==> src/rtl/clk_cfg_pkg.sv <==
// rtl/clk_cfg_pkg.sv - shared types, widths and constants for the clock-config sequencer
package clk_cfg_pkg;

    localparam int DEV_W         = 2;
    localparam int NUM_WORDS_MAX = 16;
    localparam int IDX_W         = $clog2(NUM_WORDS_MAX + 1);
    localparam int CNT_W         = 16;

    localparam logic [31:0] CFG_END_WORD = 32'hFFFF_FFFF;

    typedef enum logic [2:0] {
        ST_IDLE    = 3'd0,
        ST_LOAD    = 3'd1,
        ST_GO_HI   = 3'd2,
        ST_GO_LO   = 3'd3,
        ST_NEXTDEV = 3'd4,
        ST_SYNC    = 3'd5,
        ST_LOCK    = 3'd6,
        ST_PASS    = 3'd7
    } state_t;

    function automatic logic is_end_word(input logic [31:0] word);
        return word == CFG_END_WORD;
    endfunction

endpackage

==> src/rtl/clk_cfg_rom.sv <==
// rtl/clk_cfg_rom.sv - fixed jitter-cleaner register table indexed by {dev, idx}
module clk_cfg_rom
    import clk_cfg_pkg::*;
(
    input  logic [DEV_W-1:0] dev,
    input  logic [IDX_W-1:0] idx,
    output logic [31:0]      word
);

    // Table lookup; any slot not listed reads back as the end-of-device marker
    always_comb begin
        word = CFG_END_WORD;
        casez ({dev, idx})
            {2'd0, 5'd0}:     word = 32'h0A00_0011;
            {2'd0, 5'd1}:     word = 32'h0A00_0122;
            {2'd0, 5'd2}:     word = 32'h0A00_0233;
            {2'd0, 5'd3}:     word = 32'h0A00_0344;
            {2'd1, 5'd0}:     word = 32'h1B00_0155;
            {2'd1, 5'd1}:     word = 32'h1B00_0266;
            {2'd1, 5'd2}:     word = 32'h1B00_0377;
            // device 2 fills every slot, so its run ends on the slot limit
            {2'd2, 5'b0????}: word = {16'h2C00, 11'd0, idx};
            default:          word = CFG_END_WORD;
        endcase
    end

endmodule

==> src/rtl/clk_cfg_sequencer.sv <==
// rtl/clk_cfg_sequencer.sv - jitter-cleaner SPI table loader with host pass-through; option CLK_CFG_AUTOSTART_EN
module clk_cfg_sequencer
    import clk_cfg_pkg::*;
#(
    parameter int NUM_DEV     = 3,
    parameter int NUM_WORDS   = 16,
    parameter int SYNC_CYCLES = 10,
    parameter int LOCK_CYCLES = 1000,
    parameter int TIMEOUT     = 4095
) (
    input  logic        CLK_1MHZ,
    input  logic        RST,
    input  logic        CFG_START,
    input  logic        WB_SPI_GO,
    input  logic [31:0] WB_SPI_DATA,
    input  logic [1:0]  WB_SPI_SEL,
    output logic        WB_SPI_DONE,
    output logic [31:0] WB_SPI_RDBK,
    output logic [31:0] SPI_O,
    output logic [1:0]  SPI_SEL_O,
    output logic        SPI_GO,
    input  logic        SPI_DONE,
    input  logic [31:0] SPI_I,
    output logic        SYNC,
    output logic        CFG_BUSY,
    output logic        CFG_DONE,
    output logic        CFG_ERR
);

    state_t           state;
    state_t           state_nxt;
    logic             go_s1;
    logic             go_s2;
    logic             start_s1;
    logic             start_s2;
    logic             start_s3;
    logic             start_edge;
    logic             auto_edge;
    logic             start_pend;
    logic             start_req;
    logic [DEV_W-1:0] dev;
    logic [IDX_W-1:0] idx;
    logic [CNT_W-1:0] cnt;
    logic [31:0]      rom_word;
    logic [31:0]      word_q;
    logic [1:0]       sel_q;
    logic [31:0]      rdbk_q;
    logic             done_q;
    logic             busy_q;
    logic             cfg_done_q;
    logic             err_q;
    logic             slot_empty;
    logic             last_dev;
    logic             abort;
    logic             counting;

    clk_cfg_rom u_rom (
        .dev  (dev),
        .idx  (idx),
        .word (rom_word)
    );

`ifdef CLK_CFG_AUTOSTART_EN
    logic [1:0] auto_cnt;

    // Counts the first cycles out of reset; the internal start fires once on the 2nd
    always_ff @(posedge CLK_1MHZ or negedge RST) begin
        if (!RST) begin
            auto_cnt <= 2'd0;
        end else if (auto_cnt != 2'd3) begin
            auto_cnt <= auto_cnt + 2'd1;
        end
    end

    assign auto_edge = (auto_cnt == 2'd1);
`else
    assign auto_edge = 1'b0;
`endif

    assign start_edge = (start_s2 & ~start_s3) | auto_edge;
    assign start_req  = start_edge | start_pend;
    assign slot_empty = (idx == IDX_W'(NUM_WORDS)) || is_end_word(rom_word);
    assign last_dev   = (dev == DEV_W'(NUM_DEV - 1));
    assign counting   = state inside {ST_GO_HI, ST_GO_LO, ST_SYNC, ST_LOCK};
    // A handshake edge that has not arrived by the last allowed cycle aborts the run
    assign abort      = (cnt == CNT_W'(TIMEOUT - 1)) &&
                        (((state == ST_GO_HI) && !SPI_DONE) ||
                         ((state == ST_GO_LO) && SPI_DONE));

    // Bring host-domain levels into CLK_1MHZ; an extra stage on start gives the edge
    always_ff @(posedge CLK_1MHZ or negedge RST) begin
        if (!RST) begin
            go_s1    <= 1'b0;
            go_s2    <= 1'b0;
            start_s1 <= 1'b0;
            start_s2 <= 1'b0;
            start_s3 <= 1'b0;
        end else begin
            go_s1    <= WB_SPI_GO;
            go_s2    <= go_s1;
            start_s1 <= CFG_START;
            start_s2 <= start_s1;
            start_s3 <= start_s2;
        end
    end

    // State register
    always_ff @(posedge CLK_1MHZ or negedge RST) begin
        if (!RST) begin
            state <= ST_IDLE;
        end else begin
            state <= state_nxt;
        end
    end

    // Next-state decision
    always_comb begin
        state_nxt = state;
        case (state)
            ST_IDLE: begin
                if (start_req) begin
                    state_nxt = ST_LOAD;
                end else if (go_s2) begin
                    state_nxt = ST_PASS;
                end
            end
            ST_LOAD:    state_nxt = slot_empty ? ST_NEXTDEV : ST_GO_HI;
            ST_GO_HI: begin
                if (SPI_DONE) begin
                    state_nxt = ST_GO_LO;
                end else if (abort) begin
                    state_nxt = ST_IDLE;
                end
            end
            ST_GO_LO: begin
                if (!SPI_DONE) begin
                    state_nxt = ST_LOAD;
                end else if (abort) begin
                    state_nxt = ST_IDLE;
                end
            end
            ST_NEXTDEV: state_nxt = last_dev ? ST_SYNC : ST_LOAD;
            ST_SYNC: begin
                if (cnt == CNT_W'(SYNC_CYCLES - 1)) begin
                    state_nxt = ST_LOCK;
                end
            end
            ST_LOCK: begin
                if (cnt == CNT_W'(LOCK_CYCLES - 1)) begin
                    state_nxt = ST_IDLE;
                end
            end
            ST_PASS: begin
                if (!go_s2 && !SPI_DONE) begin
                    state_nxt = ST_IDLE;
                end
            end
            default:    state_nxt = ST_IDLE;
        endcase
    end

    // Per-state cycle counter, cleared on every state change
    always_ff @(posedge CLK_1MHZ or negedge RST) begin
        if (!RST) begin
            cnt <= '0;
        end else if (state_nxt != state) begin
            cnt <= '0;
        end else if (counting) begin
            cnt <= cnt + 1'b1;
        end
    end

    // Table pointer: restart at dev0/idx0, step idx per word, step dev per marker
    always_ff @(posedge CLK_1MHZ or negedge RST) begin
        if (!RST) begin
            dev <= '0;
            idx <= '0;
        end else begin
            case (state)
                ST_IDLE: begin
                    if (start_req) begin
                        dev <= '0;
                        idx <= '0;
                    end
                end
                ST_GO_LO: begin
                    if (!SPI_DONE) begin
                        idx <= idx + 1'b1;
                    end
                end
                ST_NEXTDEV: begin
                    if (!last_dev) begin
                        dev <= dev + 1'b1;
                        idx <= '0;
                    end
                end
                default: ;
            endcase
        end
    end

    // Hold a start edge that arrives during a host transfer until IDLE can serve it
    always_ff @(posedge CLK_1MHZ or negedge RST) begin
        if (!RST) begin
            start_pend <= 1'b0;
        end else if (state == ST_IDLE) begin
            start_pend <= 1'b0;
        end else if ((state == ST_PASS) && start_edge) begin
            start_pend <= 1'b1;
        end
    end

    // SPI word and select are only loaded while SPI_GO is low, so they stay stable across a transfer
    always_ff @(posedge CLK_1MHZ or negedge RST) begin
        if (!RST) begin
            word_q <= '0;
            sel_q  <= '0;
        end else if ((state == ST_LOAD) && !slot_empty) begin
            word_q <= rom_word;
            sel_q  <= dev;
        end else if ((state == ST_IDLE) && !start_req && go_s2) begin
            word_q <= WB_SPI_DATA;
            sel_q  <= WB_SPI_SEL;
        end
    end

    // Capture the SPI readback on every rising SPI_DONE, whoever owns the bus
    always_ff @(posedge CLK_1MHZ or negedge RST) begin
        if (!RST) begin
            done_q <= 1'b0;
            rdbk_q <= '0;
        end else begin
            done_q <= SPI_DONE;
            if (SPI_DONE && !done_q) begin
                rdbk_q <= SPI_I;
            end
        end
    end

    // Run status: set on start, resolved by lock completion or a handshake timeout
    always_ff @(posedge CLK_1MHZ or negedge RST) begin
        if (!RST) begin
            busy_q     <= 1'b0;
            cfg_done_q <= 1'b0;
            err_q      <= 1'b0;
        end else if ((state == ST_IDLE) && start_req) begin
            busy_q     <= 1'b1;
            cfg_done_q <= 1'b0;
            err_q      <= 1'b0;
        end else if ((state == ST_LOCK) && (state_nxt == ST_IDLE)) begin
            busy_q     <= 1'b0;
            cfg_done_q <= 1'b1;
        end else if (abort) begin
            busy_q     <= 1'b0;
            err_q      <= 1'b1;
        end
    end

    // State-decoded outputs
    always_comb begin
        SPI_GO      = 1'b0;
        SYNC        = 1'b0;
        WB_SPI_DONE = 1'b0;
        case (state)
            ST_GO_HI: SPI_GO = 1'b1;
            ST_SYNC:  SYNC   = 1'b1;
            ST_PASS: begin
                SPI_GO      = go_s2;
                WB_SPI_DONE = SPI_DONE;
            end
            default: ;
        endcase
    end

    assign SPI_O       = word_q;
    assign SPI_SEL_O   = sel_q;
    assign WB_SPI_RDBK = rdbk_q;
    assign CFG_BUSY    = busy_q;
    assign CFG_DONE    = cfg_done_q;
    assign CFG_ERR     = err_q;

endmodule

==> config.mk <==
export PLATFORM = ihp-sg13g2
export DESIGN_NAME = clk_cfg_sequencer
export DESIGN_NICKNAME = d
export VERILOG_FILES = /design/src/rtl/clk_cfg_pkg.sv /design/src/rtl/clk_cfg_rom.sv /design/src/rtl/clk_cfg_sequencer.sv
export SDC_FILE = /design/constraint.sdc
export NUM_CORES = 1
export LEC_CHECK = 0
export ABC_AREA = 1
export BUFFER_PORTS_ARGS = -buffer_cell sg13g2_buf_2
export CAP_MARGIN = 20
export CORE_ASPECT_RATIO = 1.75
export CORE_MARGIN = 20
export CORE_UTILIZATION = 53
export CTS_CLUSTER_DIAMETER = 150
export DETAILED_ROUTE_END_ITERATION = 10
export PLACE_DENSITY = 0.88
export SKIP_CTS_REPAIR_TIMING = 1
export SYNTH_ARGS = -nofsm -noshare
export SYNTH_HDL_FRONTEND = slang
export SYNTH_SLANG_ARGS = --single-unit
==> constraint.sdc <==
create_clock -name CLK_1MHZ -period 2.1 [get_ports CLK_1MHZ]
set_clock_uncertainty 0.1 [all_clocks]
set_input_delay 0.315 -clock CLK_1MHZ [delete_from_list [all_inputs] [get_ports CLK_1MHZ]]
set_output_delay 0.315 -clock CLK_1MHZ [all_outputs]
set_load 0.005 [all_outputs]
# Word-level counts from Yosys, hierarchy flattened
# Index checks and enable logic that the tools add are counted.
# Widths: inputs -> output; s select.
# totals
word_cells,119
n_memories,0
mem_bits_ro,0
output_inout_bits,72
latchBits,0
ram_bits,0
register_bits,102
# classes
order_cmp,0
n_addsub,3
n_reduce_logical,33
n_mul,0
bitwise_logic,3
n_eq_ne,25
muxes,38
div_mod_pow,0
shifts,0
# ops
operator,count
$pmux 32 s8,1
$mux 32,2
$eq 32x32->1 const B,1
$mux 16,2
$mux 3,10
$pmux 3 s8,1
$eq 7x6->1 const B,3
$add 16x1->16 const B,1
$eq 16x10->1 const B,1
$eq 16x12->1 const B,1
$eq 16x4->1 const B,1
$eq 3x3->1 const B,5
$mux 5,3
$pmux 5 s3,1
$eq 7x2->1 const B,2
$mux 1,12
$reduce_bool 2->1,6
$logic_and 1x1->1,11
$mux 2,4
$ne 2x2->1 const B,4
$eq 7x1->1 const B,1
$logic_not 7->1,1
$eq 3x2->1 const B,2
$logic_not 3->1,2
18 further kinds,24

# Depth between registers and ports, before layout
# Gate-level depths: netlist of the first run.
# depth
depth_word,11
mapped_depth,16
mapped_depth_nobuf,14

# Hierarchy
# From an unflattened synthesis of the first run, not the netlist that was laid out.
# hier_totals
hier_cells,578
hier_area_um2,9351.9
# by_module_without_submodules
mod,area_per_inst_um2,cells_each,instances,seq_area_each_um2
clk_cfg_sequencer,8800.4,511,1,4996.9
clk_cfg_rom,551.6,67,1,0.0

# Worst setup path after synthesis of the first run
# Ideal clock, no wire load.
# synth_path
kind,register to register
start,register idx[0]
end,register cnt[9]
stages_incl_launch_ff,15
t_arrival_ns,1.230
period_less_slack_ns,1.451
required_time_ns,1.879
setup_slack_ns,0.649
path_cell_list,dfrbpq_1 -> buf_8 -> nand2_1 -> o21ai_1 -> nand2b_1 -> nand2_1 -> buf_4 -> nand2_2 -> nor2_1 -> nand3_1 -> nand3_1 -> buf_2 -> buf_8 -> a21oi_1 -> nor2_1
# synth_via
elab_chain_len,8
word_cells_on_any_way,16
# synth_rtl
element,line,text
"start, declared",clk_cfg_sequencer.sv:42,logic [IDX_W-1:0] idx;
"start signal, assigned",clk_cfg_sequencer.sv:188,idx <= idx + 1'b1;
$eq 7x6->1 (tied with other cells),clk_cfg_rom.sv:13,"casez ({dev, idx})"
$pmux 32 s8,clk_cfg_rom.sv:13,
$eq 32x32->1,clk_cfg_pkg.sv:23,return word == CFG_END_WORD;
$logic_or 1x1->1 *,clk_cfg_sequencer.sv:82,assign slot_empty = (idx == IDX_W'(NUM_WORDS)) || is_end_word(rom_word);
$mux 3 *,clk_cfg_sequencer.sv:127,ST_LOAD: state_nxt = slot_empty ? ST_NEXTDEV : ST_GO_HI;
$pmux 3 s8 *,clk_cfg_sequencer.sv:119,case (state)
$ne 3x3->1 *,clk_cfg_sequencer.sv:166,end else if (state_nxt != state) begin
$mux 16 or $reduce_bool 2->1 (tied branches),n/a,
"end signal, assigned",clk_cfg_sequencer.sv:169,cnt <= cnt + 1'b1;
"end, declared",clk_cfg_sequencer.sv:43,logic [CNT_W-1:0] cnt;
# Every way passes the cells marked *; elsewhere a longest branch is shown, timed or not.
# A chain may end at the register's enable or synchronous reset.

# Worst setup path after layout of the first run
# layout_path
start,register dev[1]
end,register word_q[6] (netlist: SPI_O[6])
# layout_via
elab_chain_len,7
word_cells_on_any_way,15
# layout_rtl
element,line,text
"start, declared",clk_cfg_sequencer.sv:41,logic [DEV_W-1:0] dev;
"start signal, assigned",clk_cfg_sequencer.sv:193,dev <= dev + 1'b1;
$eq 7x6->1 (tied with other cells),clk_cfg_rom.sv:13,
$pmux 32 s8 *,clk_cfg_rom.sv:13,
$eq 32x32->1,clk_cfg_pkg.sv:23,
$logic_or 1x1->1,clk_cfg_sequencer.sv:82,
$logic_not 1->1,clk_cfg_sequencer.sv:218,end else if ((state == ST_LOAD) && !slot_empty) begin
$logic_and 1x1->1,clk_cfg_sequencer.sv:218,
$mux 32 or $reduce_bool 2->1 (tied branches),n/a,
"end signal, assigned",clk_cfg_sequencer.sv:219,word_q <= rom_word;
"end, declared",clk_cfg_sequencer.sv:45,logic [31:0] word_q;
# Marked as above.

==> parameters.txt, run 1 <==
Parameter                              Value

Run status
  Outcome    finished with violations
  Violated checks    fanout limit

Global routing
  Vias in the first global route    4106
  Metal3 demand-to-capacity share in global routing    0.120
  Pin count of the biggest net entering global routing    17
  Global route overflow    0
  Metal4 usage in global routing    0.0105
  GR Layer Usage Metal2    0.295
  Busiest grt layer    Metal2
  Antenna violations before repair    0
  Global-route usage over all layers    0.101
  Wire length of the first global-routing pass    30.9 mm

Timing
  RSZ-0062 raised after global routing    false
  Fraction of the cycle the final worst path needs    0.915
  Final hold violation count    0
  Relative max-transition margin    0.877
  Slew at the pin closest to its max-slew limit    0.308 ns
  Final sum of negative setup slack    0 ns
  Max Clk Rate    0.520 GHz
  Number of max-slew violations in the final report    0
  Final setup vio count    0
  Final worst path period need    1.92 ns
  Final worst slack    0.178 ns
  Pins over their fanout limit    1

Synthesis
  Number of distinct library cells after synthesis    29
  Synthesized instance count    506
  Share of synthesized area occupied by flip-flops and latches    0.579
  Proportion of netlist area held by the largest area contributor    0.579
  Area contributors post-synth    sg13g2_dfrbpq_1, sg13g2_mux2_1, sg13g2_nand2_1
  Post-synth top cells    sg13g2_dfrbpq_1, sg13g2_nand2_1, sg13g2_inv_1, sg13g2_nor2_1, sg13g2_o21ai_1
  Total of flip-flops plus latches after synthesis    102
  Most frequent cell after synthesis    sg13g2_dfrbpq_1
  Post-Synthesis Cell Area    0.00863 mm2
  Flip-flop cell with the highest count after synthesis    sg13g2_dfrbpq_1
  Largest area contributor in the netlist    sg13g2_dfrbpq_1
  Post-synthesis average cell area    17.1 um2
  Syn Nets    577
  Count of warnings emitted by yosys    1

Route
  Wire length reported by the detailed router    20.8 mm
  Number of DRC markers in iteration 0    342
  Detailed-route DRC error count    0
  Antenna Nets Post-Route    0
  Detailed Routing Iterations Pass 1    4
  Average detailed-routed wire length per instance    30.1 um
  Number of vias per cell after detailed routing    6.32
  Vias post-DR    4382

Power
  Peak VDD IR    10.5 mV
  Power density over cell area    652 mW/mm2
  Total power consumption of the routed design    7.04 mW
  Cell leakage power    388 nW

Floorplanning
  Die span in y    209 um
  I/O Pins    143
  Core region area    0.0156 mm2
  Site row count    43
  Die Area    0.0285 mm2
  Inserted tap cell count    0
  Starting density of the core    0.553
  Die Span X    136 um

Placed design
  Quantity of I/O buffers inserted on ports    142
  Half-perimeter wire length after detailed placement    15.6 mm
  Setup slack after placement    0.304 ns
  Cells after DPL    664
  Final RePlAce weighted congestion    0.470

Final layout
  Number of standard cells in the layout, taps in and fillers out    693
  Net total in the final layout    756
  Syn-to-layout area delta    25.1%
  Diode insertion count for antenna repair    0
  Fraction of layout instances using a drive strength above 1    0.247

Setup path
  Most common cell on crit path    sg13g2_buf_1
  Nature of the critical path endpoint    flop
  Type of element launching the critical path    flop
  Category of the critical setup timing path    reg2reg
  Data required time at the worst endpoint    2.17 ns
  Highest net fanout along the worst path    8
  Crit-path cells    inv_1 -> nand2_1 -> nor2_1 -> o21ai_1 -> nand2b_1 -> nand2_1 -> nand2_2 -> buf_1 -> buf_1 -> buf_1 -> buf_1 -> nor2_1 -> a21oi_1
  CP max-delay cell    sg13g2_buf_1
  Worst setup path start    dev[1]$_DFFE_PN0P_
  Count of buffering cells on the critical path with inverters included    5
  Kind of cell adding the most delay to the critical path    buffers and inverters
  Startpoint of the worst-slack reg-to-reg timing path    dev[1]$_DFFE_PN0P_
  Arrival time worst endpoint    1.99 ns
  Worst path max stage delay    0.20 ns

Clock network
  Clock root buffer    sg13g2_buf_8
  Number of buffers added by the clock tree synthesis step    17
  # H-tree levels    4
  TritonCTS clock tree    built
  CTS max path bufs    2
  Worst-skew pair later-pin latency    0.30 ns
  CTS clock-pin slew for the worst setup and hold paths    0.03 ns
  Number of sinks on the clock net    102

Flow run
  Number of violations of the max-capacitance limit    0

Worst hold path
  Hold Crit Start    SPI_DONE
  Worst min path class    in2reg
[cell usage in the layout, fill, tap and decap left out, drive strengths merged, types with 3 or more instances in the layout]
master  Yosys  layout
nand4       3       3
inv        71      81
xnor2       5       5
nor2       51      51
o21ai      39      39
nand3      20      20
nand2b      9       9
a21oi      34      34
mux2       32      32
dfrbpq    102     102
nor2b       9       9
nor3       14      14
nand2      76      76
a22oi      10      10
buf        23     198
[per-stage QoR]
| stage | hold WS (ns) | util | cell area, um2 |
|---|---|---|---|
| 2_1_floorplan | 0.0836 | - | 8630 |
| 3_3_place_gp | 0.0858 | 0.638 | 9950 |
| 3_5_place_dp | 0.0895 | 0.638 | 9950 |
| 4_1_cts | -0.00827 | 0.689 | 10800 |
| 5_1_grt | 0.00594 | 0.692 | 10800 |
| 6_report | 0.0381 | 0.692 | 10800 |
[area by class of cell]
cell class	count	area, um2
Inverter	71	394
Clock inverter	10	54.4
Sequential cell	102	5000
Timing Repair Buffer	183	1610
Clock buffer	17	749
Multi-Input combinational cell	310	2990
Fill cell	665	4810
[state kept, by name, summed over array words and instances, names as in the netlist]
register	count
SPI_O	32
go_s1	1
CFG_BUSY	1
start_s1	1
state	3
done_q	1
go_s2	1
SPI_SEL_O	2
idx	5
cnt	16
start_pend	1
WB_SPI_RDBK	32
CFG_ERR	1
dev	2
CFG_DONE	1
start_s2	1
start_s3	1
[logic make-up (layout without fill, tap and decap cells)]
kind of cell / after synthesis / after routing / synth area share
simple gates: 186 / 186 / 0.175
flops: 102 / 102 / 0.579
buf+inv: 94 / 281 / 0.0742
compound gates: 86 / 86 / 0.0942
mux: 32 / 32 / 0.0673
xor+xnor: 6 / 6 / 0.0101
[metal layers]
layer,routed length [um],vias up,share of wire
Metal1,-,2090,-
Metal2,11800,2050,0.57
Metal3,7510,239,0.36
Metal4,1530,3,0.073
Metal5,26,-,0.0012
[power breakdown]
| group | switching, mW | internal [mW] | total, mW |
|---|---|---|---|
| Clock | 0.580 | 1.15 | 1.73 |
| Sequential | 0.225 | 3.30 | 3.53 |
| Combinational | 1.07 | 0.701 | 1.77 |
[worst reg2reg max path, stage delays in order, from the launching register on]
cell and delay, ns:
sg13g2_dfrbpq_1 0.19, sg13g2_inv_1 0.09, sg13g2_nand2_1 0.07, sg13g2_nor2_1 0.15, sg13g2_o21ai_1 0.07, sg13g2_nand2b_1 0.07, sg13g2_nand2_1 0.12, sg13g2_nand2_2 0.07
sg13g2_buf_1 0.20, sg13g2_buf_1 0.18, sg13g2_buf_1 0.15, sg13g2_buf_1 0.18, sg13g2_nor2_1 0.09, sg13g2_a21oi_1 0.08
[final timing paths]
kind	end	slack, ns	depth (start not counted)
min in group asynchronous	cnt[0]$_DFFE_PN0P_	0.17	1
max in group asynchronous	WB_SPI_RDBK[5]$_DFFE_PN0P_	1.10	4
max reg2reg	SPI_O[6]$_DFFE_PN0P_	0.18	13
max	SPI_O[6]$_DFFE_PN0P_	0.18	13
min	done_q$_DFF_PN0_	0.04	1
min reg2reg	start_s2$_DFF_PN0_	0.10	0
Power figures use the tool's default switching activity.
==> run 2, diff against run 1 <==
- CORE_UTILIZATION: 53 -> 35
- PLACE_DENSITY: 0.88 -> 0.64
==> parameters.txt, run 2 (synthesized netlist as in run 1, its figures left out) <==
Parameter                              Value

Power
  Power density over cell area    641 mW/mm2 (-1.6%)
  Total power consumption of the routed design    6.92 mW (-1.7%)
  Peak VDD IR    19.5 mV (+86%)
  Cell leakage power    897 nW (+130%)

Placed design
  Final RePlAce weighted congestion    0.605 (+29%)
  Quantity of I/O buffers inserted on ports    142 (unchanged)
  Setup slack after placement    0.254 ns (-0.0499 ns)
  Half-perimeter wire length after detailed placement    15.3 mm (-1.8%)
  Dpl cell area    0.00995 mm2 (about the same)

Clock network
  Number of buffers added by the clock tree synthesis step    17 (unchanged)
  Clock root buffer    sg13g2_buf_8
  CTS clock-pin slew for the worst setup and hold paths    0.03 ns (about the same)
  CTS max path bufs    2 (unchanged)
  Worst-skew pair later-pin latency    0.30 ns (about the same)
  Number of sinks on the clock net    102 (unchanged)
  # H-tree levels    4 (unchanged)
  TritonCTS clock tree    built

Route
  Wire length reported by the detailed router    18.8 mm (-10%)
  Detailed Routing Iterations Pass 1    4 (unchanged)
  Detailed-route DRC error count    0 (unchanged)
  Vias post-DR    3994 (-8.9%)
  Number of vias per cell after detailed routing    5.80 (-8.3%)
  Antenna Nets Post-Route    0 (unchanged)
  Number of DRC markers in iteration 0    178 (-48%)
  Average detailed-routed wire length per instance    27.2 um (-9.5%)

Global routing
  Global-route usage over all layers    0.0655 (-0.0356)
  Vias in the first global route    4083 (-0.56%)
  Pin count of the biggest net entering global routing    17 (unchanged)
  Global route overflow    0 (unchanged)
  Antenna violations before repair    0 (unchanged)
  Wire length of the first global-routing pass    28.7 mm (-7.3%)

Final layout
  Syn-to-layout area delta    25.0% (about the same)
  Commonest non-fill, non-tap cells in the layout    sg13g2_buf_2, sg13g2_dfrbpq_1, sg13g2_inv_1
  Net total in the final layout    752 (-0.53%)
  Fill cell count    1446 (+120%)
  Commonest non-fill, non-tap cell in the layout    sg13g2_buf_2
  Diode insertion count for antenna repair    0 (unchanged)
  Fraction of layout instances using a drive strength above 1    0.255 (+0.00869)
  Final Util    0.447 (-0.244)
  Final design instance area without fill    0.0108 mm2 (about the same)

Setup path
  Highest net fanout along the worst path    8 (unchanged)
  Type of element launching the critical path    flop
  Crit-path cells    buf_1 -> inv_1 -> nor3_2 -> nand2_1 -> nand2_1 -> nand2_1 -> nand2_1 -> nand3_1 -> nand2_1 -> nand3_1 -> buf_2 -> a21oi_1 -> nor2_1
  Startpoint of the worst-slack reg-to-reg timing path    state[0]$_DFF_PN0_
  Worst setup path start    state[0]$_DFF_PN0_
  Worst path max stage delay    0.25 ns (+0.05 ns)
  Kind of cell adding the most delay to the critical path    simple AND/OR/NAND/NOR gates
  Count of buffering cells on the critical path with inverters included    3 (-2)
  Most common cell on crit path    sg13g2_nand2_1
  Arrival time worst endpoint    1.98 ns (about the same)
  Nature of the critical path endpoint    flop
  Category of the critical setup timing path    reg2reg
  CP max-delay cell    sg13g2_nand3_1
  Data required time at the worst endpoint    2.18 ns (about the same)

Timing
  Final worst slack    0.204 ns (+0.0260 ns)
  Final sum of negative setup slack    0 ns (unchanged)
  RSZ-0062 raised after global routing    false
  Relative max-transition margin    0.878 (+0.00121)
  Fraction of the cycle the final worst path needs    0.903 (-0.0124)
  Final worst path period need    1.90 ns (-0.0260 ns)
  Max Clk Rate    0.527 GHz (+1.4%)
  Number of max-slew violations in the final report    0 (unchanged)
  Final setup vio count    0 (unchanged)
  Slew at the pin closest to its max-slew limit    0.305 ns (-0.00303 ns)
  Pins over their fanout limit    1 (unchanged)
  Final hold violation count    0 (unchanged)

Worst hold path
  Worst min path class    in2reg
  Hold Crit Start    SPI_DONE

Floorplanning
  Die Span X    159 um (+16%)
  Starting density of the core    0.358 (-0.195)
  Die Area    0.0393 mm2 (+38%)
  Inserted tap cell count    0 (unchanged)
  Die span in y    248 um (+19%)
  Site row count    54 (+26%)
  Core region area    0.0241 mm2 (+54%)
  I/O Pins    143 (unchanged)

Run status
  Violated checks    fanout limit
  Outcome    finished with violations

Flow run
  Number of violations of the max-capacitance limit    0 (unchanged)
[run 2: routing by layer]
metal / wire length (um) / part of all wire / vias up / track usage
Metal1: - / - / 2081 / -
Metal2: 9820 / 0.52 / 1832 / 0.167
Metal3: 8500 / 0.45 / 81 / 0.102
Metal4: 445 / 0.024 / 0 / 0.000696
Metal5: 0 / 0 / - / 0
[run 2: area by class of cell]
class	instances	area, um2	area share
sequential	102	5000	0.463
clock inverter	10	54.4	0.00505
timing repair buffer	179	1600	0.148
clock buffer	17	749	0.0695
inverter	71	394	0.0365
multi-input combinational	310	2990	0.277
[run 2: final timing paths]
check	endpoint	slack, ns	depth (start not counted)
setup / recovery	cnt[13]$_DFFE_PN0P_	0.20	13
hold / removal	done_q$_DFF_PN0_	0.05	1
min in group asynchronous	idx[4]$_DFFE_PN0P_	0.19	1
setup reg to reg	cnt[13]$_DFFE_PN0P_	0.20	13
hold reg to reg	start_s2$_DFF_PN0_	0.09	0
max in group asynchronous	WB_SPI_RDBK[3]$_DFFE_PN0P_	1.16	4
[run 2: power by group]
group / internal (mW) / total, mW / switching, mW
combinational: 0.699 / 1.68 / 0.983
sequential: 3.30 / 3.50 / 0.195
clock: 1.15 / 1.74 / 0.581
[run 2: stage by stage]
step | hold slack, ns | std cells
floorplan | 0.0836 | 506
global placement | 0.0871 | 660
detailed placement | 0.0853 | 660
CTS | -0.00377 | 687
global route | 0.0361 | 689
finish | 0.0455 | 689
==> run 3, diff against run 2 <==
- CTS_BUF_LIST: not set -> sg13g2_buf_8
==> parameters.txt, run 3 (synthesized netlist as in run 1, its figures left out) <==
Parameter                              Value

Power
  Power density over cell area    602 mW/mm2 (-6.2%)
  Cell leakage power    908 nW (+1.2%)
  Peak VDD IR    14.6 mV (-25%)

Final layout
  Fraction of layout instances using a drive strength above 1    0.256 (+0.000744)
  Commonest non-fill, non-tap cell in the layout    sg13g2_buf_2
  Commonest non-fill, non-tap cells in the layout    sg13g2_buf_2, sg13g2_dfrbpq_1, sg13g2_inv_1
  Net total in the final layout    750 (-0.27%)
  Syn-to-layout area delta    20.6%
  Diode insertion count for antenna repair    0 (unchanged)

Global routing
  Antenna violations before repair    0 (unchanged)
  Pin count of the biggest net entering global routing    17 (unchanged)
  Global-route usage over all layers    0.0651 (-0.000351)
  Wire length of the first global-routing pass    28.6 mm (-0.13%)
  Global route overflow    0 (unchanged)
  Vias in the first global route    4085 (+0.049%)

Route
  Average detailed-routed wire length per instance    27.1 um (-0.34%)
  Antenna Nets Post-Route    0 (unchanged)
  Detailed-route DRC error count    0 (unchanged)
  Wire length reported by the detailed router    18.7 mm (-0.63%)
  Number of vias per cell after detailed routing    5.79 (about the same)
  Routed length on Metal3    8.50 mm (about the same)
  Detailed Routing Iterations Pass 1    4 (unchanged)
  Number of DRC markers in iteration 0    161 (-9.6%)
  Length of routed wiring on Metal2    9.63 mm (-1.9%)
  Uppermost layer routed    Metal4
  Vias post-DR    3979 (-0.38%)
  Metal4 wirelength from detailed routing    517 um (+16%)

Timing
  Hold Worst Slack    0.0752 ns (+0.0297 ns)
  Final hold violation count    0 (unchanged)
  Pins over their fanout limit    1 (unchanged)
  Final sum of negative setup slack    0 ns (unchanged)
  RSZ-0062 raised after global routing    false
  Fraction of the cycle the final worst path needs    0.908 (+0.00525)
  Final worst path period need    1.91 ns (+0.0110 ns)
  Max Clk Rate    0.524 GHz (-0.58%)
  Final setup vio count    0 (unchanged)
  Number of max-slew violations in the final report    0 (unchanged)
  Relative max-transition margin    0.875 (-0.00314)
  Slew at the pin closest to its max-slew limit    0.313 ns (+0.00787 ns)

Placed design
  Half-perimeter wire length after detailed placement    15.3 mm (unchanged)
  Final RePlAce weighted congestion    0.605 (unchanged)
  Quantity of I/O buffers inserted on ports    142 (unchanged)

Clock network
  TritonCTS clock tree    built
  Worst-skew pair later-pin latency    0.23 ns (-0.07 ns)
  # H-tree levels    4 (unchanged)
  Clock root buffer    sg13g2_buf_8
  CTS clock-pin slew for the worst setup and hold paths    0.04 ns (about the same)
  Number of sinks on the clock net    102 (unchanged)
  CTS max path bufs    2 (unchanged)
  Number of buffers added by the clock tree synthesis step    17 (unchanged)

Setup path
  Category of the critical setup timing path    reg2reg
  Highest net fanout along the worst path    8 (unchanged)
  Nature of the critical path endpoint    flop
  Worst path max stage delay    0.26 ns (about the same)
  Type of element launching the critical path    flop
  Most common cell on crit path    sg13g2_nand2_1
  CP max-delay cell    sg13g2_nand3_1
  Crit-path cells    buf_1 -> inv_1 -> nor3_2 -> nand2_1 -> nand2_1 -> nand2_1 -> nand2_1 -> nand3_1 -> nand2_1 -> nand3_1 -> buf_2 -> a21oi_1 -> nor2_1
  Data required time at the worst endpoint    2.11 ns (-0.07 ns)
  Arrival time worst endpoint    1.92 ns (-0.06 ns)

Run status
  Violated checks    fanout limit
  Outcome    finished with violations

Floorplanning
  Starting density of the core    0.358 (unchanged)
  Die span in y    248 um (unchanged)
  Core region area    0.0241 mm2 (unchanged)
  Die Area    0.0393 mm2 (unchanged)
  I/O Pins    143 (unchanged)
  Die Span X    159 um (unchanged)
  Site row count    54 (unchanged)
  Inserted tap cell count    0 (unchanged)

Worst hold path
  Worst min path class    in2reg

Flow run
  Number of violations of the max-capacitance limit    0 (unchanged)
==> run 3: per-layer routing <==
layer | vias to the layer above | track usage
Metal4 | 0 | 0.00452
Metal3 | 72 | 0.102
Metal5 | - | 0
Metal2 | 1837 | 0.162
Metal1 | 2070 | -
==> run 3: final cells by class <==
cell class,count,area (um2)
repair buffers,177,1570
multi-input cells,310,2990
clock inverters,10,54.4
flip-flops and latches,102,5000
inverters,71,394
clock buffers,17,401
fillers,1482,13700
==> run 3: worst paths after layout <==
path	startpoint	to	slack (ns)	depth (start not counted)
setup reg to reg	state[0]$_DFF_PN0_	cnt[14]$_DFFE_PN0P_	0.19	13
min in group asynchronous	RST	idx[4]$_DFFE_PN0P_	0.27	1
max in group asynchronous	RST	WB_SPI_RDBK[5]$_DFFE_PN0P_	1.08	4
hold reg to reg	start_s1$_DFF_PN0_	start_s2$_DFF_PN0_	0.09	0
hold / removal	CFG_START	start_s1$_DFF_PN0_	0.08	1
setup / recovery	state[0]$_DFF_PN0_	cnt[14]$_DFFE_PN0P_	0.19	13
==> run 3: report_power, final <==
part | switching [mW] | internal (mW)
Clock | 0.481 | 0.605
Sequential | 0.195 | 3.30
Combinational | 0.978 | 0.697
Total | 1.65 | 4.60
==> run 3: metrics by stage <==
step	area [um2]	utilization	power (mW)	std cells	worst slack [ns]
final	10400	0.432	6.26	687	0.193
after global routing	10400	0.432	6.61	687	0.00404
after CTS	10400	0.432	6.31	687	0.237
after detailed placement	9950	0.413	5.20	660	0.254
after global placement	9950	0.413	5.16	660	0.343
after floorplan	8630	-	4.53	506	0.649
==> run 3: worst max-delay path: cells and delay by family, from the launching register on <==
family / cells / cell delay [ns]
AND/OR/NAND/NOR: 9 / 0.97
AO/OA/AOI/OAI: 1 / 0.08
buffers and inverters: 3 / 0.47
flip-flops: 1 / 0.19
